`src/rtl/adc_hyst_digitizer.sv`:
```
// Multi-channel ADC threshold digitizer: per-channel hysteresis classification
// followed by a consecutive-sample debounce, with registered level and edge pulses.
module adc_hyst_digitizer #(
  parameter int CH      = 4,
  parameter int DW      = 12,
  parameter int TH_HIGH = 1884,
  parameter int TH_LOW  = 819,
  parameter int DEB     = 4,
  parameter int CHW     = (CH > 1) ? $clog2(CH) : 1
) (
  input  logic           clk,
  input  logic           rst,
  input  logic           sample_valid,
  input  logic [CHW-1:0] sample_ch,
  input  logic [DW-1:0]  adc_data,
  output logic [CH-1:0]  sig_out,
  output logic [CH-1:0]  rise,
  output logic [CH-1:0]  fall,
  output logic           ch_err
);

  localparam int CNTW = $clog2(DEB + 1);
  localparam logic [DW-1:0]   TH_HIGH_C = DW'(TH_HIGH);
  localparam logic [DW-1:0]   TH_LOW_C  = DW'(TH_LOW);
  localparam logic [CNTW-1:0] DEB_LAST  = CNTW'(DEB - 1);
  localparam logic [CHW:0]    CH_LIM    = (CHW + 1)'(CH);

  // Handshake: sample_valid is a single-cycle qualifier with no ready; every
  // cycle with sample_valid high is consumed, so back-to-back beats are legal.

  logic [CNTW-1:0] cnt_q [CH];
  logic [CNTW-1:0] cnt_d [CH];
  logic [CH-1:0]   sig_d, rise_d, fall_d;
  logic            err_d;
  logic            in_range, above, below, cand;

  assign in_range = ({1'b0, sample_ch} < CH_LIM);
  assign above    = (adc_data > TH_HIGH_C);
  assign below    = (adc_data < TH_LOW_C);

  always_comb begin
    sig_d  = sig_out;
    rise_d = '0;
    fall_d = '0;
    err_d  = 1'b0;
    cand   = 1'b0;
    for (int i = 0; i < CH; i++) cnt_d[i] = cnt_q[i];
    if (sample_valid) begin
      err_d = ~in_range;
      for (int i = 0; i < CH; i++) begin
        if (in_range && sample_ch == CHW'(i)) begin
          // Values inside the band, including both thresholds, hold the level.
          cand = above ? 1'b1 : (below ? 1'b0 : sig_out[i]);
          if (cand == sig_out[i]) begin
            cnt_d[i] = '0;
          end else if (cnt_q[i] == DEB_LAST) begin
            sig_d[i]  = ~sig_out[i];
            rise_d[i] = ~sig_out[i];
            fall_d[i] = sig_out[i];
            cnt_d[i]  = '0;
          end else begin
            cnt_d[i] = cnt_q[i] + CNTW'(1);
          end
        end
      end
    end
  end

  always_ff @(posedge clk or negedge rst) begin
    if (!rst) begin
      sig_out <= '0;
      rise    <= '0;
      fall    <= '0;
      ch_err  <= 1'b0;
      for (int i = 0; i < CH; i++) cnt_q[i] <= '0;
    end else begin
      sig_out <= sig_d;
      rise    <= rise_d;
      fall    <= fall_d;
      ch_err  <= err_d;
      for (int i = 0; i < CH; i++) cnt_q[i] <= cnt_d[i];
    end
  end

endmodule
```
`config.mk`:
```
export PLATFORM = asap7
export DESIGN_NAME = adc_hyst_digitizer
export DESIGN_NICKNAME = d
export VERILOG_FILES = /design/src/rtl/adc_hyst_digitizer.sv
export SDC_FILE = /design/constraint.sdc
export NUM_CORES = 1
export LEC_CHECK = 0
export BUFFER_PORTS_ARGS = -buffer_cell BUFx3_ASAP7_75t_R
export CAP_MARGIN = 15
export CELL_PAD_IN_SITES_DETAIL_PLACEMENT = 1
export CELL_PAD_IN_SITES_GLOBAL_PLACEMENT = 1
export CORE_AREA = 1 1 8.3 8.5
export CORNER = TC
export DETAILED_ROUTE_END_ITERATION = 12
export DIE_AREA = 0 0 9.3 9.5
export PLACE_DENSITY_LB_ADDON = 0.1
export SYNTH_ARGS = -nofsm -noshare
export SYNTH_HDL_FRONTEND = slang
export SYNTH_SLANG_ARGS = --single-unit
```
`constraint.sdc`:
```
# times in ps, capacitances in fF
create_clock -name clk -period 260 [get_ports clk]
set_input_delay 78 -clock clk [delete_from_list [all_inputs] [get_ports clk]]
set_output_delay 78 -clock clk [all_outputs]
set_load 1 [all_outputs]
```
After elaboration in Yosys (flattened, before gate mapping)
Cells that the tools add are included.
{"block": "totals", "register_bits": 24, "output_inout_bits": 13, "word_cells": 86, "in_bits": 17}
{"block": "classes", "n_lt_le_gt_ge": 2, "muxes": 42, "n_addsub": 4, "bitwise_logic": 8, "n_reduce_logical": 9, "eq_ne": 11}
{"cell": "two-way mux 1 bit", "count": 32}
{"cell": "two-way mux 3 bit", "count": 8}
{"cell": "AND reduction 4 bit", "count": 4}
{"cell": "adder 3 x 1 -> 3 bit (second input constant)", "count": 4}
{"cell": "equality test 3 x 2 -> 1 bit (second input constant)", "count": 4}
{"cell": "greater-than comparator 12 x 11 -> 1 bit (second input constant)", "count": 1}
{"cell": "< comparator 12 x 10 -> 1 bit (second input constant)", "count": 1}
{"cell": "two-way mux 4 bit", "count": 2}
{"cell": "inverter 1 bit", "count": 8}
{"cell": "AND reduction 2 bit", "count": 4}
{"cell": "equality test 1 bit", "count": 4}
{"cell": "equality test 2 bit (second input constant)", "count": 2}
{"cell": "equality test 2 x 1 -> 1 bit (second input constant)", "count": 1}
{"cell": "logical NOT 2 bit", "count": 1}

Logic depth before layout (Yosys ltp)
Gate-level depths: netlist of run 1.
{"block": "depth", "ltp_word": 7, "ltp_mapped": 5, "ltp_nobuf": 4}

Worst setup path after synthesis of run 1
Ideal clock, no wire load.
{"block": "synth_path", "path_type": "input-to-reg", "start": "input port sample_valid", "end": "register rise[3]", "setup_ps": 18.8, "n_path_buf": 1, "arrival_ps": 228.9, "path_slack_ps": 12.3, "stages": 5, "required_time_ps": 241.2, "cell_sequence": "BUFx2 > AND3x1 > AND3x1 > AND2x2 > AND2x2"}
{"block": "synth_via", "elab_chain_cells": 1}
{"element": "start: declaration", "line": "13", "text": "input logic sample_valid,"}
{"element": "two-way mux 4 bit", "line": "48", "text": "if (sample_valid) begin"}
{"element": "via rise_d[3]", "line": "33", "text": "logic [CH-1:0] sig_d, rise_d, fall_d;"}
{"element": "end signal: assignment", "line": "78", "text": "rise <= rise_d;"}
{"element": "end: declaration", "line": "17", "text": "output logic [CH-1:0] rise,"}
The timed path passes the listed nets, and every way through them passes these cells.
A chain may end at the register's enable or synchronous reset.

Worst setup path after layout of run 1
{"block": "layout_path", "start": "register sig_out[2]", "end": "output port sig_out[2]"}
{"element": "start: declaration", "line": "16", "text": "output logic [CH-1:0] sig_out,"}
{"element": "start signal: assignment", "line": "77", "text": "sig_out <= sig_d;"}
No word-level cell between the ends.

==> impl_metrics.yaml, run 1 <==
yosys:
  synthCells: 165
  synth_warnings: 1
  synth.avg_cell_area_um2: 0.133
  synthTopCellsByArea: "DFFASRHQNx1, AND3x1, INVx1"
  synth_top_area_frac: 0.413
  synth_cell_types: 30
  ys_ff_latch: 24
  synthesis.area_um2: 22.0
  synth_top_area_cell: "DFFASRHQNx1"
  ys_seq_area_frac: 0.413
die:
  start_util: 0.417
  die-area_um2: 88.4
  die_y_um: 9.50
  die_x_um: 9.30
  core_area_um2: 52.8
  top_level_ports: 30
  placementRows: 27
routing:
  first_pass_iters: 4
  vias: 1739
  remaining_drc_errors: 0
  wl_m2_um: 182
  wl_m3_um: 247
  wirelength_um: 481
  wl_m4_um: 42
  antenna_left: 0
  drt_iter0_drc: 24
  via_per_inst: 6.30
  wl_per_cell_um: 1.74
  highest_layer: "M5"
timing:
  fmax_mhz: 4040
  finalCriticalPeriod_ps: 248
  report.final.slew_viol_count: 0
  slew_headroom: 0.757
  period_share: 0.952
  setup_slack_ps: 12.5
  holdWs_ps: 24.8
  tightest_slew_ps: 77.9
  fin_skew_ps: 0.757
  finalSetupViolations: 0
  rsz0062_at_grt: "no"
  hold_violations: 0
pwr:
  clockPowerShare: 0.219
  p_per_area_nw_per_um2: 7200
  p_sw_w: 0.0000719
  p_comb_frac: 0.287
  swShare: 0.360
  pwr-share-seq: 0.494
  p_int_w: 0.000128
  irDropWorstVdd_mv: 2.13
  p_leak_nw: 21.5
  power.total_w: 0.000200
setup_path:
  cp-start-kind: "register"
  critical_path_class: "reg2out"
  crit_path_end_kind: "output pin"
  worst-endpoint-required_ps: 182
  worstPathMaxFanout: 5
  max_stage_delay_ps: 68
  crit_chain: "INVx1, BUFx3"
  worst_ep_arrival_time_ps: 170
  slowest_stage: "DFFASRHQNx1"
  cp_top_family: "flip-flops"
  crit_buf_inv: 2
clock_tree:
  clock_latency_ps: 48
  h-tree-depth: 1
  numCtsBuffers: 3
  cts.sinks: 24
  postCtsSetupBuffers: 0
  cts_tree: "built"
  ctsRootBufferMaster: "BUFx2"
  cts_buffer_depth: 2
  cts_resized: 0
  cts_hold_buffers: 0
  clk_pin_slew_worst_paths_ps: 40
final_layout:
  fin_area_um2: 27.7
  n_fill_cell: 379
  fin_nets: 241
  post_layout_nonfiller_instances: 276
  num_antenna_cells: 0
  layout_common_cells: "BUFx3, INVx1, DFFASRHQNx1, TIEHIx1"
  final_common_cell: "BUFx3"
  drive_above_1_share: 0.347
  area_growth_pct: 26.0
flow_run:
  maxCapViolCount: 0
global_route:
  grt_pass1_vias: 1706
  grt_pass1_wl_um: 786
  grt.overflow.total: 0
  track_usage: 0.0694
  grt_max_degree: 25
placement:
  portBuffers: 28
  placed_area_um2: 27.5
  pre_cts_ws_ps: -4.75
  gp_congestion: 0.542
  dp.cells: 273
  place_hpwl_um: 382
run_status:
  status: "finished, final reports clean"
hold_path:
  worst_hold_path_type: "in2async"
==> Yosys cell counts (all sizes together) <==
cell and instances:
INV 26, AO221 5, AO32 1, AND3 13, BUF 8, TIELO 1
OR5 2, OR3 13, AND5 5, OA211 4, OA21 4, OR4 1
AND2 11, AOI221 1, AOI21 7, TIEHI 1, NOR2 8, AND4 4
OAI21 4, AOI211 2, OA22 4, DFFASRHQN 24, OR2 5, NAND2 5
AO211 1, AO21 5
==> area by class of cell <==
type,instances,area (um2),area share
multi-input cells,105,11.0,0.398
flip-flops and latches,24,9.10,0.328
repair buffers,39,3.59,0.129
well taps,54,1.57,0.0568
inverters,26,1.14,0.0410
tie cells,25,1.09,0.0394
clock buffers,3,0.219,0.00788
==> kinds of logic after synthesis <==
group                  Yosys count  share of synthesized area
and+or+nand+nor                 67                      0.281
AOI/OAI and AO/OA               38                      0.220
buffers and inverters           34                     0.0815
DFF                             24                      0.413
other                            2                    0.00397
==> power by group through the flow <==
| stage | clock network [W] | logic, W | registers, W |
|---|---|---|---|
| finish | 0.0000438 | 0.0000574 | 0.0000987 |
| global route | 0.0000473 | 0.0000602 | 0.0000997 |
| CTS | 0.0000443 | 0.0000575 | 0.0000986 |
| detailed placement | 0 | 0.0000576 | 0.000102 |
| global placement | 0 | 0.0000563 | 0.000101 |
| floorplan | 0 | 0.0000422 | 0.000100 |
==> per-stage QoR <==
stage | setup TNS [ps] | utilization
detailed placement | -7.37 | 0.522
global route | 0 | 0.526
finish | 0 | 0.526
floorplan | 0 | -
CTS | 0 | 0.526
global placement | -2.03 | 0.522
==> final timing paths <==
| path | startpoint | to | slack (ps) | cells past startpoint |
|---|---|---|---|---|
| worst max-delay path | sig_out[2]$_DFFE_PN0P_ | sig_out[2] | 12 | 2 |
| worst min-delay path | rst | fall[2]$_DFF_PN0_ | 25 | 1 |
| worst max register to register | cnt_q[9]$_DFFE_PN0P_ | sig_out[0]$_DFFE_PN0P_ | 38 | 4 |
| worst min register to register | cnt_q[5]$_DFFE_PN0P_ | cnt_q[5]$_DFFE_PN0P_ | 73 | 2 |
| max in group asynchronous | rst | cnt_q[7]$_DFFE_PN0P_ | 207 | 1 |
| min in group clk | cnt_q[5]$_DFFE_PN0P_ | cnt_q[5]$_DFFE_PN0P_ | 73 | 2 |
==> sequential cells by signal, indices dropped and copies added, names as in the netlist <==
| register | cells |
|---|---|
| sig_out | 4 |
| fall | 4 |
| rise | 4 |
| cnt_q | 12 |
==> per-layer routing <==
| metal | up-vias | global-route usage |
|---|---|---|
| M1 | 668 | - |
| M2 | 968 | 0.141 |
| M3 | 88 | 0.153 |
| M4 | 15 | 0.0239 |
| M5 | 0 | 0.0162 |
| M6 | 0 | 0 |
| M7 | - | 0 |
(Power assumes the default switching activity.)
==> run 2, diff against run 1 <==
--- a/config.mk
+++ b/config.mk
@@ -6,14 +6,15 @@
 export NUM_CORES = 1
 export LEC_CHECK = 0
 export BUFFER_PORTS_ARGS = -buffer_cell BUFx3_ASAP7_75t_R
-export CAP_MARGIN = 15
+export CAP_MARGIN = 20
 export CELL_PAD_IN_SITES_DETAIL_PLACEMENT = 1
 export CELL_PAD_IN_SITES_GLOBAL_PLACEMENT = 1
-export CORE_AREA = 1 1 8.3 8.5
+export CORE_AREA = 1 1 7.5 9.3
 export CORNER = TC
 export DETAILED_ROUTE_END_ITERATION = 12
-export DIE_AREA = 0 0 9.3 9.5
+export DIE_AREA = 0 0 8.5 10.3
 export PLACE_DENSITY_LB_ADDON = 0.1
+export RECOVER_POWER = 50
 export SYNTH_ARGS = -nofsm -noshare
 export SYNTH_HDL_FRONTEND = slang
 export SYNTH_SLANG_ARGS = --single-unit
==> run 2 against run 1 <==
Routed wire length shrank 5.4%. Worst setup slack worse by 0.67 ps. Sequential share of layout area is 0.31 points higher. Maximum frequency is 0.27% lower. Critical path depth is the same. Cell count up 0.72%. Flip-flop and latch count stayed put.
==> impl_metrics.yaml, run 2 (synthesis gave the netlist of run 1 again) <==
run_status:
  status: "finished, final reports clean"
final_layout:
  fin_nets: 237
  area_growth_pct: 24.8
  final_common_cell: "BUFx3"
  largest_register_ffs: 12
  num_antenna_cells: 0
  post_layout_nonfiller_instances: 278
  top_register: "cnt_q"
  drive_above_1_share: 0.335
  layout_common_cells: "BUFx3, INVx1, DFFASRHQNx1, TIEHIx1"
  n_fill_cell: 402
  fin_area_um2: 27.5
setup_path:
  worst_ep_arrival_time_ps: 170
  cp-start-kind: "register"
  critical_path_class: "reg2out"
  worstPathMaxFanout: 5
  crit_path_end_kind: "output pin"
  worst-endpoint-required_ps: 182
global_route:
  grt.overflow.total: 0
  grt_pass1_wl_um: 776
  grt_max_degree: 25
  grt_pass1_vias: 1723
  track_usage: 0.0687
pwr:
  p_sw_w: 0.0000709
  p_int_w: 0.000126
  clockPowerShare: 0.222
  irDropWorstVdd_mv: 1.57
  pwr-share-seq: 0.501
  p_comb_frac: 0.277
  power.total_w: 0.000197
  swShare: 0.360
  p_leak_nw: 20.9
  p_per_area_nw_per_um2: 7170
clock_tree:
  cts_tree: "built"
  cts.sinks: 24
  cts_buffer_depth: 2
  ctsRootBufferMaster: "BUFx2"
  h-tree-depth: 1
  clock_latency_ps: 49
  numCtsBuffers: 3
  clk_pin_slew_worst_paths_ps: 39
timing:
  fmax_mhz: 4030
  slew_headroom: 0.671
  hold_violations: 0
  fin_setup_tns_ps: 0
  tightest_slew_ps: 105
  fin_skew_ps: 4.27
  report.final.slew_viol_count: 0
  rsz0062_at_grt: "no"
  setup_slack_ps: 11.8
  period_share: 0.955
  finalSetupViolations: 0
  finalCriticalPeriod_ps: 248
routing:
  wirelength_um: 455
  via_per_inst: 6.07
  first_pass_iters: 2
  drt_iter0_drc: 52
  wl_per_cell_um: 1.64
  vias: 1688
  remaining_drc_errors: 0
  antenna_left: 0
die:
  core_area_um2: 52.1
  die_x_um: 8.50
  die-area_um2: 87.6
  die_y_um: 10.3
  top_level_ports: 30
  placementRows: 30
  start_util: 0.423
placement:
  dp.cells: 274
  placed_area_um2: 27.2
  place_hpwl_um: 365
  pre_cts_ws_ps: -1.07
  portBuffers: 28
  gp_congestion: 0.519
hold_path:
  worst_hold_path_type: "in2async"
flow_run:
  maxCapViolCount: 0
-- run 2: worst paths after layout --
check	from	end	slack, ps	depth (start not counted)
setup / recovery	sig_out[1]$_DFFE_PN0P_	sig_out[1]	12	2
hold / removal	rst	rise[2]$_DFF_PN0_	36	1
setup reg to reg	cnt_q[9]$_DFFE_PN0P_	sig_out[0]$_DFFE_PN0P_	38	4
hold reg to reg	cnt_q[5]$_DFFE_PN0P_	cnt_q[5]$_DFFE_PN0P_	74	2
max in group asynchronous	rst	cnt_q[1]$_DFFE_PN0P_	195	1
min in group clk	sample_ch[1]	cnt_q[8]$_DFFE_PN0P_	73	4
-- run 2: critical path, stage by stage (launching register included) --
cell	delay, ps
DFFASRHQNx1	68
INVx1	28
BUFx3	25
-- run 2: through the flow --
step	util	hold slack [ps]
after floorplan	-	56.8
after global placement	0.523	74.8
after detailed placement	0.523	76.8
after CTS	0.529	26.1
after global routing	0.528	38.9
final	0.528	36.1
-- run 2: metal layers --
layer / track usage / up-vias / wire length, um
M1: - / 660 / -
M2: 0.144 / 937 / 169
M3: 0.147 / 77 / 238
M4: 0.0212 / 14 / 33
M5: 0.0206 / 0 / 13
M6: 0 / 0 / 0
M7: 0 / - / 0
-- run 2: cell type report --
type	instances	area (um2)	area share
multi-input combinational	105	11.0	0.402
sequential	24	9.10	0.331
tap	60	1.75	0.0637
inverter	26	1.14	0.0414
timing repair buffer	35	3.15	0.115
tie	25	1.09	0.0398
clock buffer	3	0.219	0.00796
-- run 2: timing repair --
| item | in CTS | in global routing |
|---|---|---|
| setup buffers | 1 | 0 |
| hold buffers | 0 | 0 |
| gates resized for setup | 0 | 0 |
| hold endpoints to repair | 0 | 0 |
| endpoints found under the setup margin | 1 | 0 |
-- run 2: power by group through the flow --
stage          logic (W)  clock network (W)  registers, W
3_5_place_dp   0.0000547                  0      0.000102
4_1_cts        0.0000550          0.0000451     0.0000986
2_1_floorplan  0.0000422                  0      0.000100
3_3_place_gp   0.0000539                  0      0.000101
5_1_grt        0.0000579          0.0000479     0.0000995
6_report       0.0000547          0.0000437     0.0000988
==> run 3, diff against run 2 <==
--- a/config.mk
+++ b/config.mk
@@ -8,11 +8,11 @@
 export BUFFER_PORTS_ARGS = -buffer_cell BUFx3_ASAP7_75t_R
 export CAP_MARGIN = 20
 export CELL_PAD_IN_SITES_DETAIL_PLACEMENT = 1
-export CELL_PAD_IN_SITES_GLOBAL_PLACEMENT = 1
-export CORE_AREA = 1 1 7.5 9.3
+export CELL_PAD_IN_SITES_GLOBAL_PLACEMENT = 2
+export CORE_AREA = 1 1 8.1 10.1
 export CORNER = TC
 export DETAILED_ROUTE_END_ITERATION = 12
-export DIE_AREA = 0 0 8.5 10.3
+export DIE_AREA = 0 0 9.1 11.1
 export PLACE_DENSITY_LB_ADDON = 0.1
 export RECOVER_POWER = 50
 export SYNTH_ARGS = -nofsm -noshare
==> run 3 against run 2 <==
Design area increased by 0.74%. Sequential share of layout area decreased by 0.24 points. Routed wire length increased by 8.8%. Hold slack improved by 2.7 ps. Worst setup slack got worse by 1.5 ps. Via count increased by 2.0%. Critical path type unchanged. Critical endpoint is now sig_out[2]. Highest routed layer unchanged.
==> impl_metrics.yaml, run 3 (synthesis gave the netlist of run 1 again) <==
run_status:
  status: "finished, final reports clean"
die:
  die-area_um2: 101
  core_area_um2: 63.0
  placementRows: 33
  die_y_um: 11.1
  die_x_um: 9.10
  start_util: 0.349
  top_level_ports: 30
clock_tree:
  ctsRootBufferMaster: "BUFx2"
  h-tree-depth: 1
  numCtsBuffers: 3
  clock_latency_ps: 50
  cts.sinks: 24
  clk_pin_slew_worst_paths_ps: 40
  cts_buffer_depth: 2
  postCtsSetupBuffers: 0
  cts_tree: "built"
setup_path:
  reg2reg_setup_slack_ps: 35
  worst_ep_arrival_time_ps: 172
  worstPathMaxFanout: 5
  cp_top_family: "flip-flops"
  slowest_stage: "DFFASRHQNx1"
  cp-start-kind: "register"
  max_stage_delay_ps: 69
  crit_chain: "INVx1, BUFx3"
  critical_path_class: "reg2out"
  crit_path_end_kind: "output pin"
  worst-endpoint-required_ps: 182
  crit_buf_inv: 2
timing:
  tightest_slew_ps: 112
  report.final.slew_viol_count: 0
  period_share: 0.960
  slew_headroom: 0.652
  hold_violations: 0
  fmax_mhz: 4010
  finalSetupViolations: 0
  setup_slack_ps: 10.3
  fin_skew_ps: 0.819
  finalCriticalPeriod_ps: 250
  rsz0062_at_grt: "no"
routing:
  wl_m4_um: 41
  drt_iter0_drc: 33
  wl_m3_um: 248
  wl_m2_um: 194
  via_per_inst: 6.04
  wirelength_um: 495
  antenna_left: 0
  highest_layer: "M5"
  wl_per_cell_um: 1.74
  vias: 1722
  remaining_drc_errors: 0
  first_pass_iters: 4
global_route:
  grt_max_degree: 25
  track_usage: 0.0634
  grt.overflow.total: 0
  grt_pass1_vias: 1735
  grt_pass1_wl_um: 809
final_layout:
  drive_above_1_share: 0.342
  n_fill_cell: 426
  fin_nets: 238
  top_register: "cnt_q"
  largest_register_ffs: 12
  final_common_cell: "BUFx3"
  fin_util: 0.439
  layout_common_cells: "BUFx3, INVx1, DFFASRHQNx1, TIEHIx1"
  post_layout_nonfiller_instances: 285
  area_growth_pct: 25.8
  num_antenna_cells: 0
pwr:
  p_leak_nw: 20.9
  p_per_area_nw_per_um2: 7130
  irDropWorstVdd_mv: 1.59
  power.total_w: 0.000198
placement:
  gp_congestion: 0.510
  portBuffers: 28
  pre_cts_ws_ps: -2.63
  place_hpwl_um: 385
  dp.cells: 282
flow_run:
  maxCapViolCount: 0
hold_path:
  worst_hold_path_type: "in2async"
[run 3: cell count changes in the layout (fill, tap and decap cells not counted)]
cell    previous run  this run
BUFx2              5         6
INVx1             26        25
BUFx3             31        32
BUFx6f             2         1
INVx2              0         1
[run 3: per-stage QoR]
stage,setup TNS (ps),area [um2],hold slack (ps)
6_report,0,27.7,38.8
5_1_grt,0,27.7,37.6
4_1_cts,0,27.8,26.3
3_5_place_dp,-2.84,27.6,76.9
3_3_place_gp,0,27.6,75.8
2_1_floorplan,0,23.0,56.8
[run 3: power breakdown]
part	total, W	leakage, nW	internal [W]	switching (W)
Combinational	0.0000548	16.9	0.0000270	0.0000278
Sequential	0.0000986	3.83	0.0000869	0.0000117
Clock	0.0000440	0.205	0.0000121	0.0000319
[run 3: path summary, 6_finish.rpt]
check	from	endpoint	depth (start not counted)
setup reg to reg	cnt_q[9]$_DFFE_PN0P_	sig_out[0]$_DFFE_PN0P_	4
min in group clk	cnt_q[5]$_DFFE_PN0P_	cnt_q[5]$_DFFE_PN0P_	2
hold / removal	rst	cnt_q[3]$_DFFE_PN0P_	1
max in group asynchronous	rst	cnt_q[1]$_DFFE_PN0P_	1
setup / recovery	sig_out[2]$_DFFE_PN0P_	sig_out[2]	2
hold reg to reg	cnt_q[5]$_DFFE_PN0P_	cnt_q[5]$_DFFE_PN0P_	2
[run 3: per-layer routing]
metal,global-route usage,vias up
M1,-,662
M4,0.0221,13
M5,0.0192,0
M2,0.138,981
M7,0,-
M3,0.129,66
M6,0,0
[run 3: layout make-up]
type	count	area [um2]	area share
Clock buffer	3	0.219	0.00790
Inverter	26	1.15	0.0416
Timing Repair Buffer	36	3.16	0.114
Tie cell	25	1.09	0.0395
Tap cell	66	1.92	0.0695
Multi-Input combinational cell	105	11.0	0.399
Sequential cell	24	9.10	0.329
[run 3: what timing repair did]
action	in CTS	in global routing
resized for setup	0	1
endpoints found under the setup margin	0	1
hold buffers	0	0
